==> src/rtl/imem_fetch_controller.sv <==
// ---------------------------------------------------------------------------
// imem_fetch_controller
//
// Owns the single port of the word-aligned, wrapping instruction memory.
// LOAD mode: the boot loader writes program words through the port.
// RUN mode: sequential words are prefetched into a small FIFO and handed to
// decode. A branch redirect flushes the FIFO and restarts fetch at a new PC.
//
// Handshakes: a transfer happens on a rising clk edge where valid & ready
// are both high. Valid never waits for ready; ready may depend on valid.
//   load_valid/load_ready : loader -> memory write
//   inst_valid/inst_ready : FIFO head -> decode
//
// Ports
//   clk, rst                        clock, async active-high reset
//   run                             1 = RUN (fetch), 0 = LOAD (program write)
//   load_valid/ready/addr/data      loader write channel (byte address)
//   imem_addr/wr_en/wr_data/rd_en   memory port; read data returns 1 cycle later
//   imem_rd_data                    read data
//   redirect_valid/redirect_pc      taken branch/jump, new fetch PC
//   inst_valid/ready/data/pc        instruction stream to decode
//
// Build option
//   IMEM_LOAD_IN_RUN_EN : loader writes are also accepted in RUN. A write
//   takes the port ahead of fetch, flushes the FIFO and re-fetches from the
//   oldest unconsumed instruction so modified code is picked up.
// ---------------------------------------------------------------------------
module imem_fetch_controller #(
    parameter int          ADDR_BITS  = 5,
    parameter int          FIFO_DEPTH = 4,
    parameter logic [31:0] RESET_PC   = 32'h0
) (
    input  logic                 clk,
    input  logic                 rst,
    input  logic                 run,
    input  logic                 load_valid,
    output logic                 load_ready,
    input  logic [31:0]          load_addr,
    input  logic [31:0]          load_data,
    output logic [ADDR_BITS-1:0] imem_addr,
    output logic                 imem_wr_en,
    output logic [31:0]          imem_wr_data,
    output logic                 imem_rd_en,
    input  logic [31:0]          imem_rd_data,
    input  logic                 redirect_valid,
    input  logic [31:0]          redirect_pc,
    output logic                 inst_valid,
    input  logic                 inst_ready,
    output logic [31:0]          inst_data,
    output logic [31:0]          inst_pc
);

    localparam int PTR_W = (FIFO_DEPTH > 1) ? $clog2(FIFO_DEPTH) : 1;
    localparam int CNT_W = PTR_W + 1;

    typedef enum logic {
        ST_LOAD = 1'b0,
        ST_RUN  = 1'b1
    } state_t;

    state_t state, state_next;

    logic [31:0]      fetch_pc, fetch_pc_next;
    logic             epoch;
    logic             inflight;
    logic [31:0]      tag_pc;
    logic             tag_epoch;
    logic [PTR_W-1:0] rd_ptr, wr_ptr;
    logic [CNT_W-1:0] count;
    logic [31:0]      fifo_data [FIFO_DEPTH];
    logic [31:0]      fifo_pc   [FIFO_DEPTH];

    logic             in_run;
    logic             load_in_run;
    logic             run_write;
    logic             write_en;
    logic             run_fall;
    logic             redirect_take;
    logic             flush;
    logic             issue;
    logic             rsp_push;
    logic             push;
    logic             pop;
    logic [CNT_W:0]   occupancy;

    // Address bits outside the word index are don't-care by design.
    logic unused_addr_bits;
    assign unused_addr_bits = ^{load_addr[31:ADDR_BITS+2], load_addr[1:0], redirect_pc[1:0]};

    assign in_run = (state == ST_RUN);

`ifdef IMEM_LOAD_IN_RUN_EN
    assign load_in_run = 1'b1;
`else
    assign load_in_run = 1'b0;
`endif

    assign load_ready    = ~rst & (~in_run | load_in_run);
    assign write_en      = load_valid & load_ready;
    assign run_write     = write_en & in_run;
    assign run_fall      = in_run & ~run;
    assign redirect_take = in_run & run & redirect_valid;

    // Every event that invalidates prefetched words; each also toggles the
    // epoch so a response still on its way back is discarded.
    assign flush = (~in_run & run) | run_fall | redirect_take | run_write;

    // count + inflight bounds the FIFO: a read is only launched when its
    // data is guaranteed a slot, so a push into a full FIFO cannot happen
    // without a simultaneous pop.
    assign occupancy = {1'b0, count} + {{CNT_W{1'b0}}, inflight};
    assign issue     = in_run & run & ~redirect_valid & ~run_write &
                       (occupancy < (CNT_W+1)'(FIFO_DEPTH));

    assign rsp_push   = inflight & (tag_epoch == epoch);
    assign push       = rsp_push & ~flush;
    assign inst_valid = in_run & (count != '0);
    assign pop        = inst_valid & inst_ready & ~flush;

    assign inst_data = inst_valid ? fifo_data[rd_ptr] : 32'h0;
    assign inst_pc   = inst_valid ? fifo_pc[rd_ptr]   : 32'h0;

    // Memory port mux: a loader write owns the port in its cycle.
    assign imem_wr_en   = write_en;
    assign imem_wr_data = write_en ? load_data : 32'h0;
    assign imem_rd_en   = issue;
    assign imem_addr    = write_en ? load_addr[ADDR_BITS+1:2] :
                          issue    ? fetch_pc[ADDR_BITS+1:2]  : '0;

`ifdef IMEM_LOAD_IN_RUN_EN
    // PC of the oldest instruction decode has not yet taken, looking past
    // the head when it is being popped this very cycle.
    logic [31:0]      oldest_pc;
    logic [PTR_W-1:0] rd_ptr_plus1;

    assign rd_ptr_plus1 = rd_ptr + PTR_W'(1);

    always_comb begin
        oldest_pc = fetch_pc;
        if (count > CNT_W'(1) || (count == CNT_W'(1) && !(inst_valid && inst_ready)))
            oldest_pc = (inst_valid && inst_ready) ? fifo_pc[rd_ptr_plus1] : fifo_pc[rd_ptr];
        else if (rsp_push)
            oldest_pc = tag_pc;
    end
`endif

    // Next-state and next fetch PC.
    always_comb begin
        state_next    = state;
        fetch_pc_next = fetch_pc;
        case (state)
            ST_LOAD: begin
                if (run) begin
                    state_next    = ST_RUN;
                    fetch_pc_next = RESET_PC;
                end
            end
            ST_RUN: begin
                if (!run) begin
                    state_next = ST_LOAD;
                end else if (redirect_valid) begin
                    fetch_pc_next = {redirect_pc[31:2], 2'b00};
                end else if (run_write) begin
`ifdef IMEM_LOAD_IN_RUN_EN
                    fetch_pc_next = oldest_pc;
`endif
                end else if (issue) begin
                    fetch_pc_next = fetch_pc + 32'd4;
                end
            end
            default: state_next = ST_LOAD;
        endcase
    end

    always_ff @(posedge clk or posedge rst) begin
        if (rst) begin
            state     <= ST_LOAD;
            fetch_pc  <= RESET_PC;
            epoch     <= 1'b0;
            inflight  <= 1'b0;
            tag_pc    <= 32'h0;
            tag_epoch <= 1'b0;
            rd_ptr    <= '0;
            wr_ptr    <= '0;
            count     <= '0;
        end else begin
            state    <= state_next;
            fetch_pc <= fetch_pc_next;
            epoch    <= epoch ^ flush;
            inflight <= issue;
            if (issue) begin
                tag_pc    <= fetch_pc;
                tag_epoch <= epoch;
            end
            if (flush) begin
                rd_ptr <= '0;
                wr_ptr <= '0;
                count  <= '0;
            end else begin
                if (push) wr_ptr <= wr_ptr + PTR_W'(1);
                if (pop)  rd_ptr <= rd_ptr + PTR_W'(1);
                count <= count + {{(CNT_W-1){1'b0}}, push} - {{(CNT_W-1){1'b0}}, pop};
            end
        end
    end

    // FIFO storage needs no reset: contents are only visible while count != 0.
    always_ff @(posedge clk) begin
        if (push) begin
            fifo_data[wr_ptr] <= imem_rd_data;
            fifo_pc[wr_ptr]   <= tag_pc;
        end
    end

endmodule
==> config.mk <==
export PLATFORM = asap7
export DESIGN_NAME = imem_fetch_controller
export DESIGN_NICKNAME = d
export VERILOG_FILES = /design/src/rtl/imem_fetch_controller.sv
export SDC_FILE = /design/constraint.sdc
export NUM_CORES = 1
export LEC_CHECK = 0
export ABC_AREA = 1
export BUFFER_PORTS_ARGS = -buffer_cell BUFx2_ASAP7_75t_R
export CELL_PAD_IN_SITES_DETAIL_PLACEMENT = 1
export CELL_PAD_IN_SITES_GLOBAL_PLACEMENT = 1
export CORE_MARGIN = 1
export CORE_UTILIZATION = 40
export CORNER = WC
export CTS_CLUSTER_SIZE = 24
export DETAILED_ROUTE_END_ITERATION = 10
export GPL_ROUTABILITY_DRIVEN = 0
export HOLD_SLACK_MARGIN = 5.0
export PLACE_DENSITY = 0.72
export SETUP_SLACK_MARGIN = 20.0
export SKIP_CTS_REPAIR_TIMING = 1
export SYNTH_ARGS = -nofsm -noshare
export SYNTH_HDL_FRONTEND = slang
export SYNTH_SLANG_ARGS = --single-unit
==> constraint.sdc <==
# times in ps, capacitances in fF
create_clock -name clk -period 700 [get_ports clk]
set_input_delay 35 -clock clk [delete_from_list [all_inputs] [get_ports clk]]
set_output_delay 35 -clock clk [all_outputs]
set_load 5 [all_outputs]
==> metrics.md, run 1 <==
| Metric | Value |
|---|---|
| Worst vdd ir | `0.00176 V` |
| Post-synth ARST share | `0.223` |
| Warnings from Yosys | `1` |
| Die footprint | `680 sq um` |
| Post-Route Setup TNS | `0 ps` |
| Design Power | `1.22 mW` |
| Most frequent cells after synthesis | `316 x AO21x1, 307 x NAND2x1, 284 x OAI21x1` |
| NetSw | `0.350 mW` |
| Hold Slack | `8.65 ps` |
| Startpoint Class | `flop` |
| Max stage delay on crit path | `about 120 ps` |
| DRC viols | `0` |
| PD cells | `~4500 nW/um^2` |
| Synth Cell Area | `about 230 sq um` |
| Critical path data required time | `around 670 ps` |
| Crit path max fanout | `61` |
| Tmin final | `636 ps` |
| Via/cell ratio | `approximately 7.0` |
| Sequential area share after synthesis | `0.428` |
| Sw frac | `0.287` |
| WP buf/inv | `3` |
| WL/cell | `roughly 2.2 um` |
| Clk slew on worst S/H paths | `24 ps` |
| Final hold viol count | `0` |
| Ratio of cells with drive above 1 in the final layout | `0.233` |
| Min-Delay Path Class | `in2reg` |
| Cells after Synth | `between 1500 and 2000` |
| Seq pwr share | `0.501` |
| Routed Wire Length | `slightly above 5 mm` |
| Non-filler instance count after layout | `2305` |
| Family with the most delay on the worst path | `buffers and inverters` |
| Arrival time at the worst endpoint | `601 ps` |
| Synth area leader | `DFFHQNx1` |
| Cell-internal power | `0.865 mW` |
| #FFs+latches synth | `319` |
| Critical Path, Cell by Cell | `INVx4 -> BUFx5 -> AO21x1 -> AO21x1 -> AOI21x1 -> BUFx2` |
| Die height | `between 20 and 30 um` |
| DP Wirelength | `3.40 mm` |
| Number of antenna diodes | `0` |
| Initial core utilization | `0.406` |
| Synth cell types | `29` |
| Cell repeated most along the worst path | `AO21x1` |
| Iter 0 DRT Violations | `259` |
| Outcome | `completed` |
| CTS Buf Count | `19` |
| Most frequent cell after synthesis | `AO21x1` |
| P&R area growth vs syn | `15.5%` |
| Clock Skew | `roughly 12 ps` |
| Max cap viols | `0` |
| M2 wire length | `2.06 mm` |
| Clock sink count | `319` |
| Chip width | `26.1 um` |
| Dominant synthesized flop cell | `DFFHQNx1` |
| Io pins | `approximately 240` |
| Placed cells | `roughly 2100` |
| GRT overflow | `0` |
| Clock Tree Buf Depth | `3` |
| H-tree levels | `1` |
| Setup CP Type | `reg2out` |
| CTS tree | `done` |
| FF/Latch Area | `~99 sq um` |
| Tcrit/Tclk final | `0.909` |
| M4 routed WL | `around 370 um` |
| Top cells by area, synth | `DFFHQNx1 31%, OAI21x1 14%, AO21x1 12%, DFFASRHQNx1 12%, NAND2x1 12%` |
| Slowest CP cell | `DFFASRHQNx1` |
| DR vias | `roughly 16000` |
| Fmax | `1570 MHz` |
| IO buf count | `207` |
| Slew Limit Fails | `0` |
| Num rows | `slightly below 90` |
| Clock Power Share | `0.274` |
| Final setup violation count | `0` |
| Combinational share of power | `0.225` |
| Mean post-synth cell area | `0.133 sq um` |
| Slew headroom | `0.220` |
| Vias in the first global route | `approximately 15000` |
| RSZ-0062 raised after global routing | `false` |
| Root buf cell | `BUFx8` |
| Leak | `between 3000 and 4000 nW` |
| CP endpoint kind | `primary output` |
| Nets@finish | `2252` |
| Core box area | `about 570 sq um` |
| Global-route wire length before repair | `~7.8 mm` |
| Total of fill cells in the finished design | `3734` |
| Worst-Margin Slew | `approximately 250 ps` |
| Drt first pass iters | `4` |
| Area of the multi-input gates | `between 100 and 150 sq um` |
| Clk Latency, worst-skew pair | `about 130 ps` |
| Largest net degree at the start of global routing | `79` |
| Post-route ant nets | `0` |
| M3 WL | `approximately 2.6 mm` |
| Global Route Usage Sum | `0.0876` |
| Top cell type's share of synthesized area | `0.312` |
[cell families after synthesis]
family          after synthesis  share of synthesized area
buf+inv                     247                     0.0754
xor+xnor                      4                    0.00277
fa+ha+maj                     1                   0.000880
simple gates                460                      0.178
compound gates              705                      0.315
other cells                   2                   0.000377
flops                       319                      0.428
[worst paths after layout]
check / startpoint / end / slack (ps) / depth (start not counted)
setup / recovery: rd_ptr[0] / inst_data[13] / 64 / 6
hold / removal: imem_rd_data[24] / fifo_data[0][24] / 9 / 5
setup reg to reg: in_run / fifo_data[1][2] / 100 / 10
hold reg to reg: fifo_pc[3][31] / fifo_pc[3][31] / 75 / 1
max in group asynchronous: rst / tag_pc[4] / 576 / 5
min in group asynchronous: rst / fetch_pc[27] / 26 / 5
[layout by cell type, fill, tap and decap left out, drive strengths merged]
| master | instances |
|---|---|
| INV | 116 |
| NAND3 | 11 |
| OR3 | 7 |
| AOI21 | 84 |
| OAI21 | 284 |
| NOR2 | 80 |
| DFFHQN | 248 |
| BUF | 451 |
| AO21 | 316 |
| XOR2 | 4 |
| FA | 1 |
| AOI22 | 2 |
| AO32 | 5 |
| OA21 | 11 |
| OR2 | 2 |
| AND2 | 13 |
| OAI22 | 3 |
| AND3 | 39 |
| TIELO | 2 |
| NAND2 | 308 |
| TIEHI | 71 |
| DFFASRHQN | 71 |
[metrics by stage]
step | setup slack (ps) | instance area [sq um] | utilization
3_5_place_dp | 132 | 246 | 0.432
5_1_grt | 30.4 | 268 | 0.469
2_1_floorplan | 37.1 | 235 | -
6_report | 63.8 | 268 | 0.469
3_3_place_gp | 140 | 246 | 0.432
4_1_cts | 57.3 | 255 | 0.446
[area by class of cell]
| class | instances | area share |
|---|---|---|
| clock buffers | 27 | 0.0284 |
| clock inverters | 6 | 0.00190 |
| inverters | 110 | 0.0183 |
| multi-input cells | 1170 | 0.430 |
| flip-flops and latches | 319 | 0.370 |
| well taps | 176 | 0.0192 |
| tie cells | 73 | 0.0119 |
| repair buffers | 424 | 0.120 |
[power groups by stage]
stage                     registers (mW)  clock network (mW)  logic (mW)
final                              0.610               0.334       0.274
after global routing               0.616               0.352       0.292
after CTS                          0.610               0.339       0.264
after detailed placement           0.624                   0       0.264
after global placement             0.621                   0       0.259
after floorplan                    0.614                   0       0.230
[state kept, by name (all words and copies together), names as in the netlist]
name / count
fifo_data: 128
fifo_pc: 120
fetch_pc: 30
tag_pc: 30
count: 3
rd_ptr: 2
wr_ptr: 2
epoch: 1
in_run: 1
inflight: 1
tag_epoch: 1
[worst reg2reg max path, stage delays in order, from the launching register on]
cell and delay (ps):
DFFASRHQNx1 113, NOR2x2 39, NOR2x1 33, AO21x1 57, NOR2x2 39, NAND2x2 30, NOR2x2 100, BUFx6f 87
NAND2x1 29, BUFx2 34, OAI21x1 11
[metal layers]
layer	vias to the layer above	global-route usage	share of wire
M1	6435	-	-
M2	9099	0.205	0.40
M3	602	0.183	0.51
M4	111	0.0220	0.072
M5	0	0.0152	0.022
M6	0	0	0
M7	-	0	0
No activity file was read; power rests on OpenSTA's default activity.
==> run 2: changes to the inputs <==
CORE_MARGIN = unset   (was 1)
CTS_BUF_LIST = BUFx4_ASAP7_75t_R BUFx8_ASAP7_75t_R   (was unset)
PLACE_DENSITY = 0.75   (was 0.72)
clock period = 550 ps   (was 700 ps; I/O delays follow)
==> run 2 against run 1 <==
  * Combinational power rose by 34%
  * Via count rose by 4.6%
  * Clock power rose by 51%
  * Hold slack improved by 2.0 ps
  * Non-clock buffer count rose by 51
  * Wire length rose by 7.6%
  * Core utilization rose by 2.2 points
  * Critical endpoint is now fifo_data[0][5]
  * Register-to-register slack got worse by 97 ps
==> metrics.md, run 2 (synthesis gave the netlist of run 1 again) <==
| Metric | Value |
|---|---|
| DR vias | `17000 (was 16200)` |
| R2R cell count | `9 (was 10)` |
| P&R area growth vs syn | `21.0% (was 15.5%)` |
| Max stage delay on crit path | `106 ps (was 115 ps)` |
| M4 routed WL | `428 um (was 368 um)` |
| Slew Limit Fails | `0 (unchanged)` |
| Tmin final | `roughly 550 ps` |
| Family with the most delay on the worst path | `simple AND/OR/NAND/NOR gates (was buffers and inverters)` |
| CTS tree | `done (unchanged)` |
| Design area | `281 sq um (was 268 sq um)` |
| Slowest CP cell | `DFFASRHQNx1 (unchanged)` |
| Seq pwr share | `0.472 (was 0.501)` |
| Routed Wire Length | `5.53 mm (was 5.14 mm)` |
| Critical Path Start | `in_run (was rd_ptr[0])` |
| Combinational share of power | `0.222 (was 0.225)` |
| Critical Path, Cell by Cell | `BUFx2 -> NOR2x2 -> NOR2x1 -> AO21x2 -> NOR2x2 -> AND3x1 -> BUFx8 -> NAND2x1 -> OAI21x1 (was INVx4 -> BUFx5 -> AO21x1 -> AO21x1 -> AOI21x1 -> BUFx2)` |
| Min-Delay Path Class | `in2reg (unchanged)` |
| Leak | `3550 nW (was 3180 nW)` |
| Root buf cell | `BUFx8 (unchanged)` |
| Core box area | `571 sq um (unchanged)` |
| Via/cell ratio | `7.08 (was 7.05)` |
| Pre-CTS setup slack | `13.0 ps (was 132 ps)` |
| Cell repeated most along the worst path | `NOR2x2 (was AO21x1)` |
| Global-route wire length before repair | `7.90 mm (was 7.83 mm)` |
| H-tree levels | `2 (was 1)` |
| Cell-internal power | `1.18 mW (was 0.865 mW)` |
| Die height | `26.1 um (unchanged)` |
| WL/cell | `2.30 um (was 2.23 um)` |
| Worst-Margin Slew | `248 ps (was 250 ps)` |
| Setup CP Type | `reg2reg (was reg2out)` |
| Most frequent cells in the layout | `380 x BUFx2, 315 x AO21x1, 306 x NAND2x1, 284 x OAI21x1, 248 x DFFHQNx1 (was 401 x BUFx2, 316 x AO21x1, 307 x NAND2x1, 284 x OAI21x1, 248 x DFFHQNx1)` |
| Clk slew on worst S/H paths | `23 ps (was 24 ps)` |
| PD cells | `5860 nW/um^2 (was 4550 nW/um^2)` |
| Final setup violation count | `0 (unchanged)` |
| DRC viols | `0 (unchanged)` |
| WP buf/inv | `2 (was 3)` |
| Outcome | `completed (unchanged)` |
| NetSw | `0.457 mW (was 0.350 mW)` |
| Drt first pass iters | `3 (was 4)` |
| Most common cell after layout, fill and taps aside | `BUFx2 (unchanged)` |
| Die footprint | `680 sq um (unchanged)` |
| RSZ-0062 raised after global routing | `true (was false)` |
| Register-to-register setup slack | `4 ps (was 100 ps)` |
| Clock Power Share | `0.306 (was 0.274)` |
| Clock Tree Buf Depth | `3 (unchanged)` |
| Reg2Reg Launch Point | `in_run (unchanged)` |
| Global Route Usage Sum | `0.0887 (was 0.0876)` |
| Ratio of cells with drive above 1 in the final layout | `0.268 (was 0.233)` |
| Iter 0 DRT Violations | `249 (was 259)` |
| Reg-to-Reg End | `fifo_data[0][5] (was fifo_data[1][2])` |
| M3 WL | `2.84 mm (was 2.60 mm)` |
| Crit path max fanout | `42 (was 61)` |
| WHS Endpoint | `fetch_pc[7] (was fifo_data[0][24])` |
| Clock sink count | `319 (unchanged)` |
| Final worst slack | `3.83 ps (was 63.8 ps)` |
| IO buf count | `207 (unchanged)` |
| Slew headroom | `0.224 (was 0.220)` |
| Reg with most FFs | `fifo_data (unchanged)` |
| Clock Skew | `7.97 ps (was 12.0 ps)` |
| Nets@finish | `2328 (was 2252)` |
| Total of fill cells in the finished design | `3786 (was 3734)` |
| Hold Startpoint | `redirect_pc[7] (was imem_rd_data[24])` |
| Worst vdd ir | `0.00169 V (was 0.00176 V)` |
| CP endpoint kind | `flop (was primary output)` |
| Clk Latency, worst-skew pair | `121 ps (was 125 ps)` |
| Number of antenna diodes | `0 (unchanged)` |
| Post-route ant nets | `0 (unchanged)` |
| Hold path depth | `6 (was 5)` |
| Fmax | `1830 MHz` |
| Vias in the first global route | `15500 (was 15200)` |
| Post-Route Setup TNS | `0 ps (unchanged)` |
| Tcrit/Tclk final | `0.993` |
| Initial core utilization | `0.406 (unchanged)` |
| Largest regs | `fifo_data (128), fifo_pc (120) (unchanged)` |
| Max cap viols | `0 (unchanged)` |
| Sw frac | `0.278 (was 0.287)` |
| Io pins | `239 (unchanged)` |
| Instance count on the critical path | `9 (was 6)` |
| Hold Slack | `10.7 ps (was 8.65 ps)` |
| GRT overflow | `0 (unchanged)` |
| Post-DP Area | `248 sq um (was 246 sq um)` |
| Num rows | `88 (unchanged)` |
| Arrival time at the worst endpoint | `639 ps (was 601 ps)` |
| Critical path data required time | `643 ps (was 665 ps)` |
| Chip width | `26.1 um (unchanged)` |
| DP Wirelength | `3.51 mm (was 3.40 mm)` |
| CTS Buf Count | `42 (was 19)` |
| Final core utilization | `0.492 (was 0.469)` |
| Largest net degree at the start of global routing | `64 (was 79)` |
| M2 wire length | `2.12 mm (was 2.06 mm)` |
| Largest register FFs | `128 (unchanged)` |
| Final hold viol count | `0 (unchanged)` |
| Startpoint Class | `flop (unchanged)` |
-- run 2: cell count changes in the layout (fill, tap and decap cells not counted), sizes merged --
cell / previous run / this run
BUF: 451 / 543
INV: 116 / 119
-- run 2: worst min-delay path: stages --
cell and delay, ps:
BUFx2 23, BUFx2 26, BUFx2 26, INVx1 10
AO21x1 27, OAI21x1 13
-- run 2: how the worst max path moves through the flow --
stage                           end
finish              fifo_data[0][5]
detailed placement   fifo_pc[1][23]
floorplan                  count[1]
global route        fifo_data[0][5]
CTS                     inst_pc[20]
global placement     fifo_pc[1][22]
-- run 2: power by group through the flow --
stage / Sequential (mW) / Combinational (mW) / Clock, mW
floorplan: 0.781 / 0.292 / 0
global placement: 0.790 / 0.331 / 0
detailed placement: 0.793 / 0.337 / 0
CTS: 0.776 / 0.338 / 0.509
global route: 0.783 / 0.386 / 0.530
finish: 0.776 / 0.366 / 0.504
-- run 2: layer usage --
metal | vias to the layer above | share of wire | GRT usage
M7 | - | 0 | 0
M6 | 0 | 0 | 0
M5 | 2 | 0.025 | 0.0186
M4 | 146 | 0.077 | 0.0269
M3 | 726 | 0.51 | 0.184
M2 | 9523 | 0.38 | 0.202
M1 | 6605 | - | -
-- run 2: cell type report --
class                           instances  area [sq um]  share of cell area
Multi-Input combinational cell       1170           115               0.411
Sequential cell                       319          99.2               0.354
Timing Repair Buffer                  475          40.9               0.146
Clock buffer                           68          11.2              0.0398
Tap cell                              176          5.13              0.0183
Inverter                              110          4.97              0.0177
Tie cell                               73          3.19              0.0114
Clock inverter                          7         0.452             0.00161
Timing Repair inverter                  2         0.131            0.000468
-- run 2: through the flow --
step / instances / power (mW)
global placement: 2104 / 1.12
finish: 2400 / 1.65
CTS: 2179 / 1.62
floorplan: 1809 / 1.07
global route: 2400 / 1.70
detailed placement: 2104 / 1.13
==> run 3: changes to the inputs <==
PLACE_DENSITY = 0.81   (was 0.75)
==> run 3 against run 2 <==
  * The run now ends with setup timing unresolved
  * Flip-flop and latch count is the same
  * Register-to-register slack lost 9 ps
  * Cell area shrank 1.2%
  * Critical endpoint is now fifo_data[2][29]
==> metrics.md, run 3 (synthesis gave the netlist of run 1 again) <==
| Metric | Value |
|---|---|
| Outcome | `finished with violations (was completed)` |
| Failing checks | `setup timing` |
| Hold Slack | `11.1 ps (was 10.7 ps)` |
| Final worst slack | `-5.41 ps (was 3.83 ps)` |
| Iter 0 DRT Violations | `221 (was 249)` |
| Fmax | `1800 MHz (was 1830 MHz)` |
| M2 usage in global routing | `0.204 (was 0.202)` |
| Clock Tree Buf Depth | `3 (unchanged)` |
| Post-Route Setup TNS | `-10.7 ps (was 0 ps)` |
| CP endpoint kind | `flop (unchanged)` |
| Total of fill cells in the finished design | `3717 (was 3786)` |
| Arrival time at the worst endpoint | `645 ps (was 639 ps)` |
| Tmin final | `555 ps (was 546 ps)` |
| Most frequent cells in the layout | `394 x BUFx2, 315 x AO21x1, 307 x NAND2x1, 284 x OAI21x1, 248 x DFFHQNx1 (was 380 x BUFx2, 315 x AO21x1, 306 x NAND2x1, 284 x OAI21x1, 248 x DFFHQNx1)` |
| Tcrit/Tclk final | `1.01 (was 0.993)` |
| Largest register FFs | `128 (unchanged)` |
| Largest net degree at the start of global routing | `89 (was 64)` |
| Worst vdd ir | `0.00183 V (was 0.00169 V)` |
| Startpoint Class | `flop (unchanged)` |
| Worst-Margin Slew | `250 ps (was 248 ps)` |
| WL/cell | `2.27 um (was 2.30 um)` |
| DRC viols | `0 (unchanged)` |
| Core box area | `571 sq um (unchanged)` |
| Post-route ant nets | `0 (unchanged)` |
| Leak | `3450 nW (was 3550 nW)` |
| Root buf cell | `BUFx8 (unchanged)` |
| Vias in the first global route | `15600 (was 15500)` |
| Design area | `277 sq um (was 281 sq um)` |
| IO buf count | `207 (unchanged)` |
| Number of antenna diodes | `0 (unchanged)` |
| Routed Wire Length | `5.41 mm (was 5.53 mm)` |
| Ratio of cells with drive above 1 in the final layout | `0.260 (was 0.268)` |
| Most common cell after layout, fill and taps aside | `BUFx2 (unchanged)` |
| Post-DP Area | `249 sq um (was 248 sq um)` |
| Final setup violation count | `5 (was 0)` |
| Num rows | `88 (unchanged)` |
| M4 GRT Util | `0.0248 (was 0.0269)` |
| Via/cell ratio | `7.07 (was 7.08)` |
| Drt first pass iters | `4 (was 3)` |
| Slew headroom | `0.218 (was 0.224)` |
| PD cells | `5860 nW/um^2 (about the same)` |
| Global-route wire length before repair | `7.95 mm (was 7.90 mm)` |
| Clock sink count | `319 (unchanged)` |
| Largest regs | `fifo_data (128), fifo_pc (120) (unchanged)` |
| Clk Latency, worst-skew pair | `120 ps (was 121 ps)` |
| P&R area growth vs syn | `19.5% (was 21.0%)` |
| Critical path data required time | `640 ps (was 643 ps)` |
| Io pins | `239 (unchanged)` |
| Slew Limit Fails | `0 (unchanged)` |
| H-tree levels | `2 (unchanged)` |
| Final hold viol count | `0 (unchanged)` |
| Setup CP Type | `reg2reg (unchanged)` |
| Die height | `26.1 um (unchanged)` |
| CTS Buf Count | `43 (was 42)` |
| Design Power | `1.62 mW (was 1.65 mW)` |
| Chip width | `26.1 um (unchanged)` |
| Min-Delay Path Class | `in2reg (unchanged)` |
| GRT overflow | `0 (unchanged)` |
| CTS tree | `done (unchanged)` |
| Global Route Usage Sum | `0.0895 (was 0.0887)` |
| Clk slew on worst S/H paths | `22 ps (was 23 ps)` |
| GR Layer Usage M3 | `0.186 (was 0.184)` |
| DP Wirelength | `3.52 mm (was 3.51 mm)` |
| Max cap viols | `0 (unchanged)` |
| Crit path max fanout | `43 (was 42)` |
| Die footprint | `680 sq um (unchanged)` |
| DR vias | `16900 (was 17000)` |
| Initial core utilization | `0.406 (unchanged)` |
| Clock Skew | `8.01 ps (was 7.97 ps)` |
| Global-route layer with the greatest usage | `M2 (unchanged)` |
| RSZ-0062 raised after global routing | `true (unchanged)` |
| Reg with most FFs | `fifo_data (unchanged)` |
| Final core utilization | `0.485 (was 0.492)` |
| Nets@finish | `2313 (was 2328)` |
run 3: metrics by stage:
step	setup slack, ps	cells
2_1_floorplan	55.4	1809
3_3_place_gp	20.1	2109
3_5_place_dp	9.18	2109
6_report	-5.41	2384
4_1_cts	-78.8	2184
5_1_grt	-14.1	2384
run 3: final timing paths:
path,slack (ps),cells past startpoint,end,from
worst max-delay path,-5,9,fifo_data[2][29],in_run
worst min-delay path,11,5,fifo_data[0][6],imem_rd_data[6]
worst max register to register,-5,9,fifo_data[2][29],in_run
worst min register to register,75,1,fifo_pc[1][17],fifo_pc[1][17]
max in group asynchronous,449,5,tag_pc[3],rst
min in group asynchronous,30,5,tag_pc[27],rst
run 3: cell type report:
type	instances	area, sq um	share of cell area
multi-input cells	1170	115	0.416
flip-flops and latches	319	99.2	0.358
repair buffers	460	38.3	0.138
clock buffers	65	10.4	0.0376
well taps	176	5.13	0.0185
inverters	110	4.94	0.0178
tie cells	73	3.19	0.0115
clock inverters	10	0.598	0.00216
repair inverters	1	0.0583	0.000210
run 3: power by group:
| group | switching (mW) | internal [mW] | leakage (nW) |
|---|---|---|---|
| Sequential | 0.0806 | 0.696 | 959 |
| Clock | 0.197 | 0.286 | 200 |
| Combinational | 0.180 | 0.180 | 2290 |
| Total | 0.458 | 1.16 | 3450 |
run 3: worst max-delay path, stage by stage, from the launching register on:
cell	delay, ps
DFFASRHQNx1	101
BUFx3	41
NOR2x2	29
NOR2x1	33
AO21x2	61
NOR2x2	38
AND3x2	61
BUFx10	48
NAND2x1	39
OAI21x1	19
run 3: metal layers:
layer	wire length, um	up-vias
M2	2080	9445
M7	0	-
M6	0	0
M3	2770	680
M5	145	0
M1	-	6575
M4	419	162
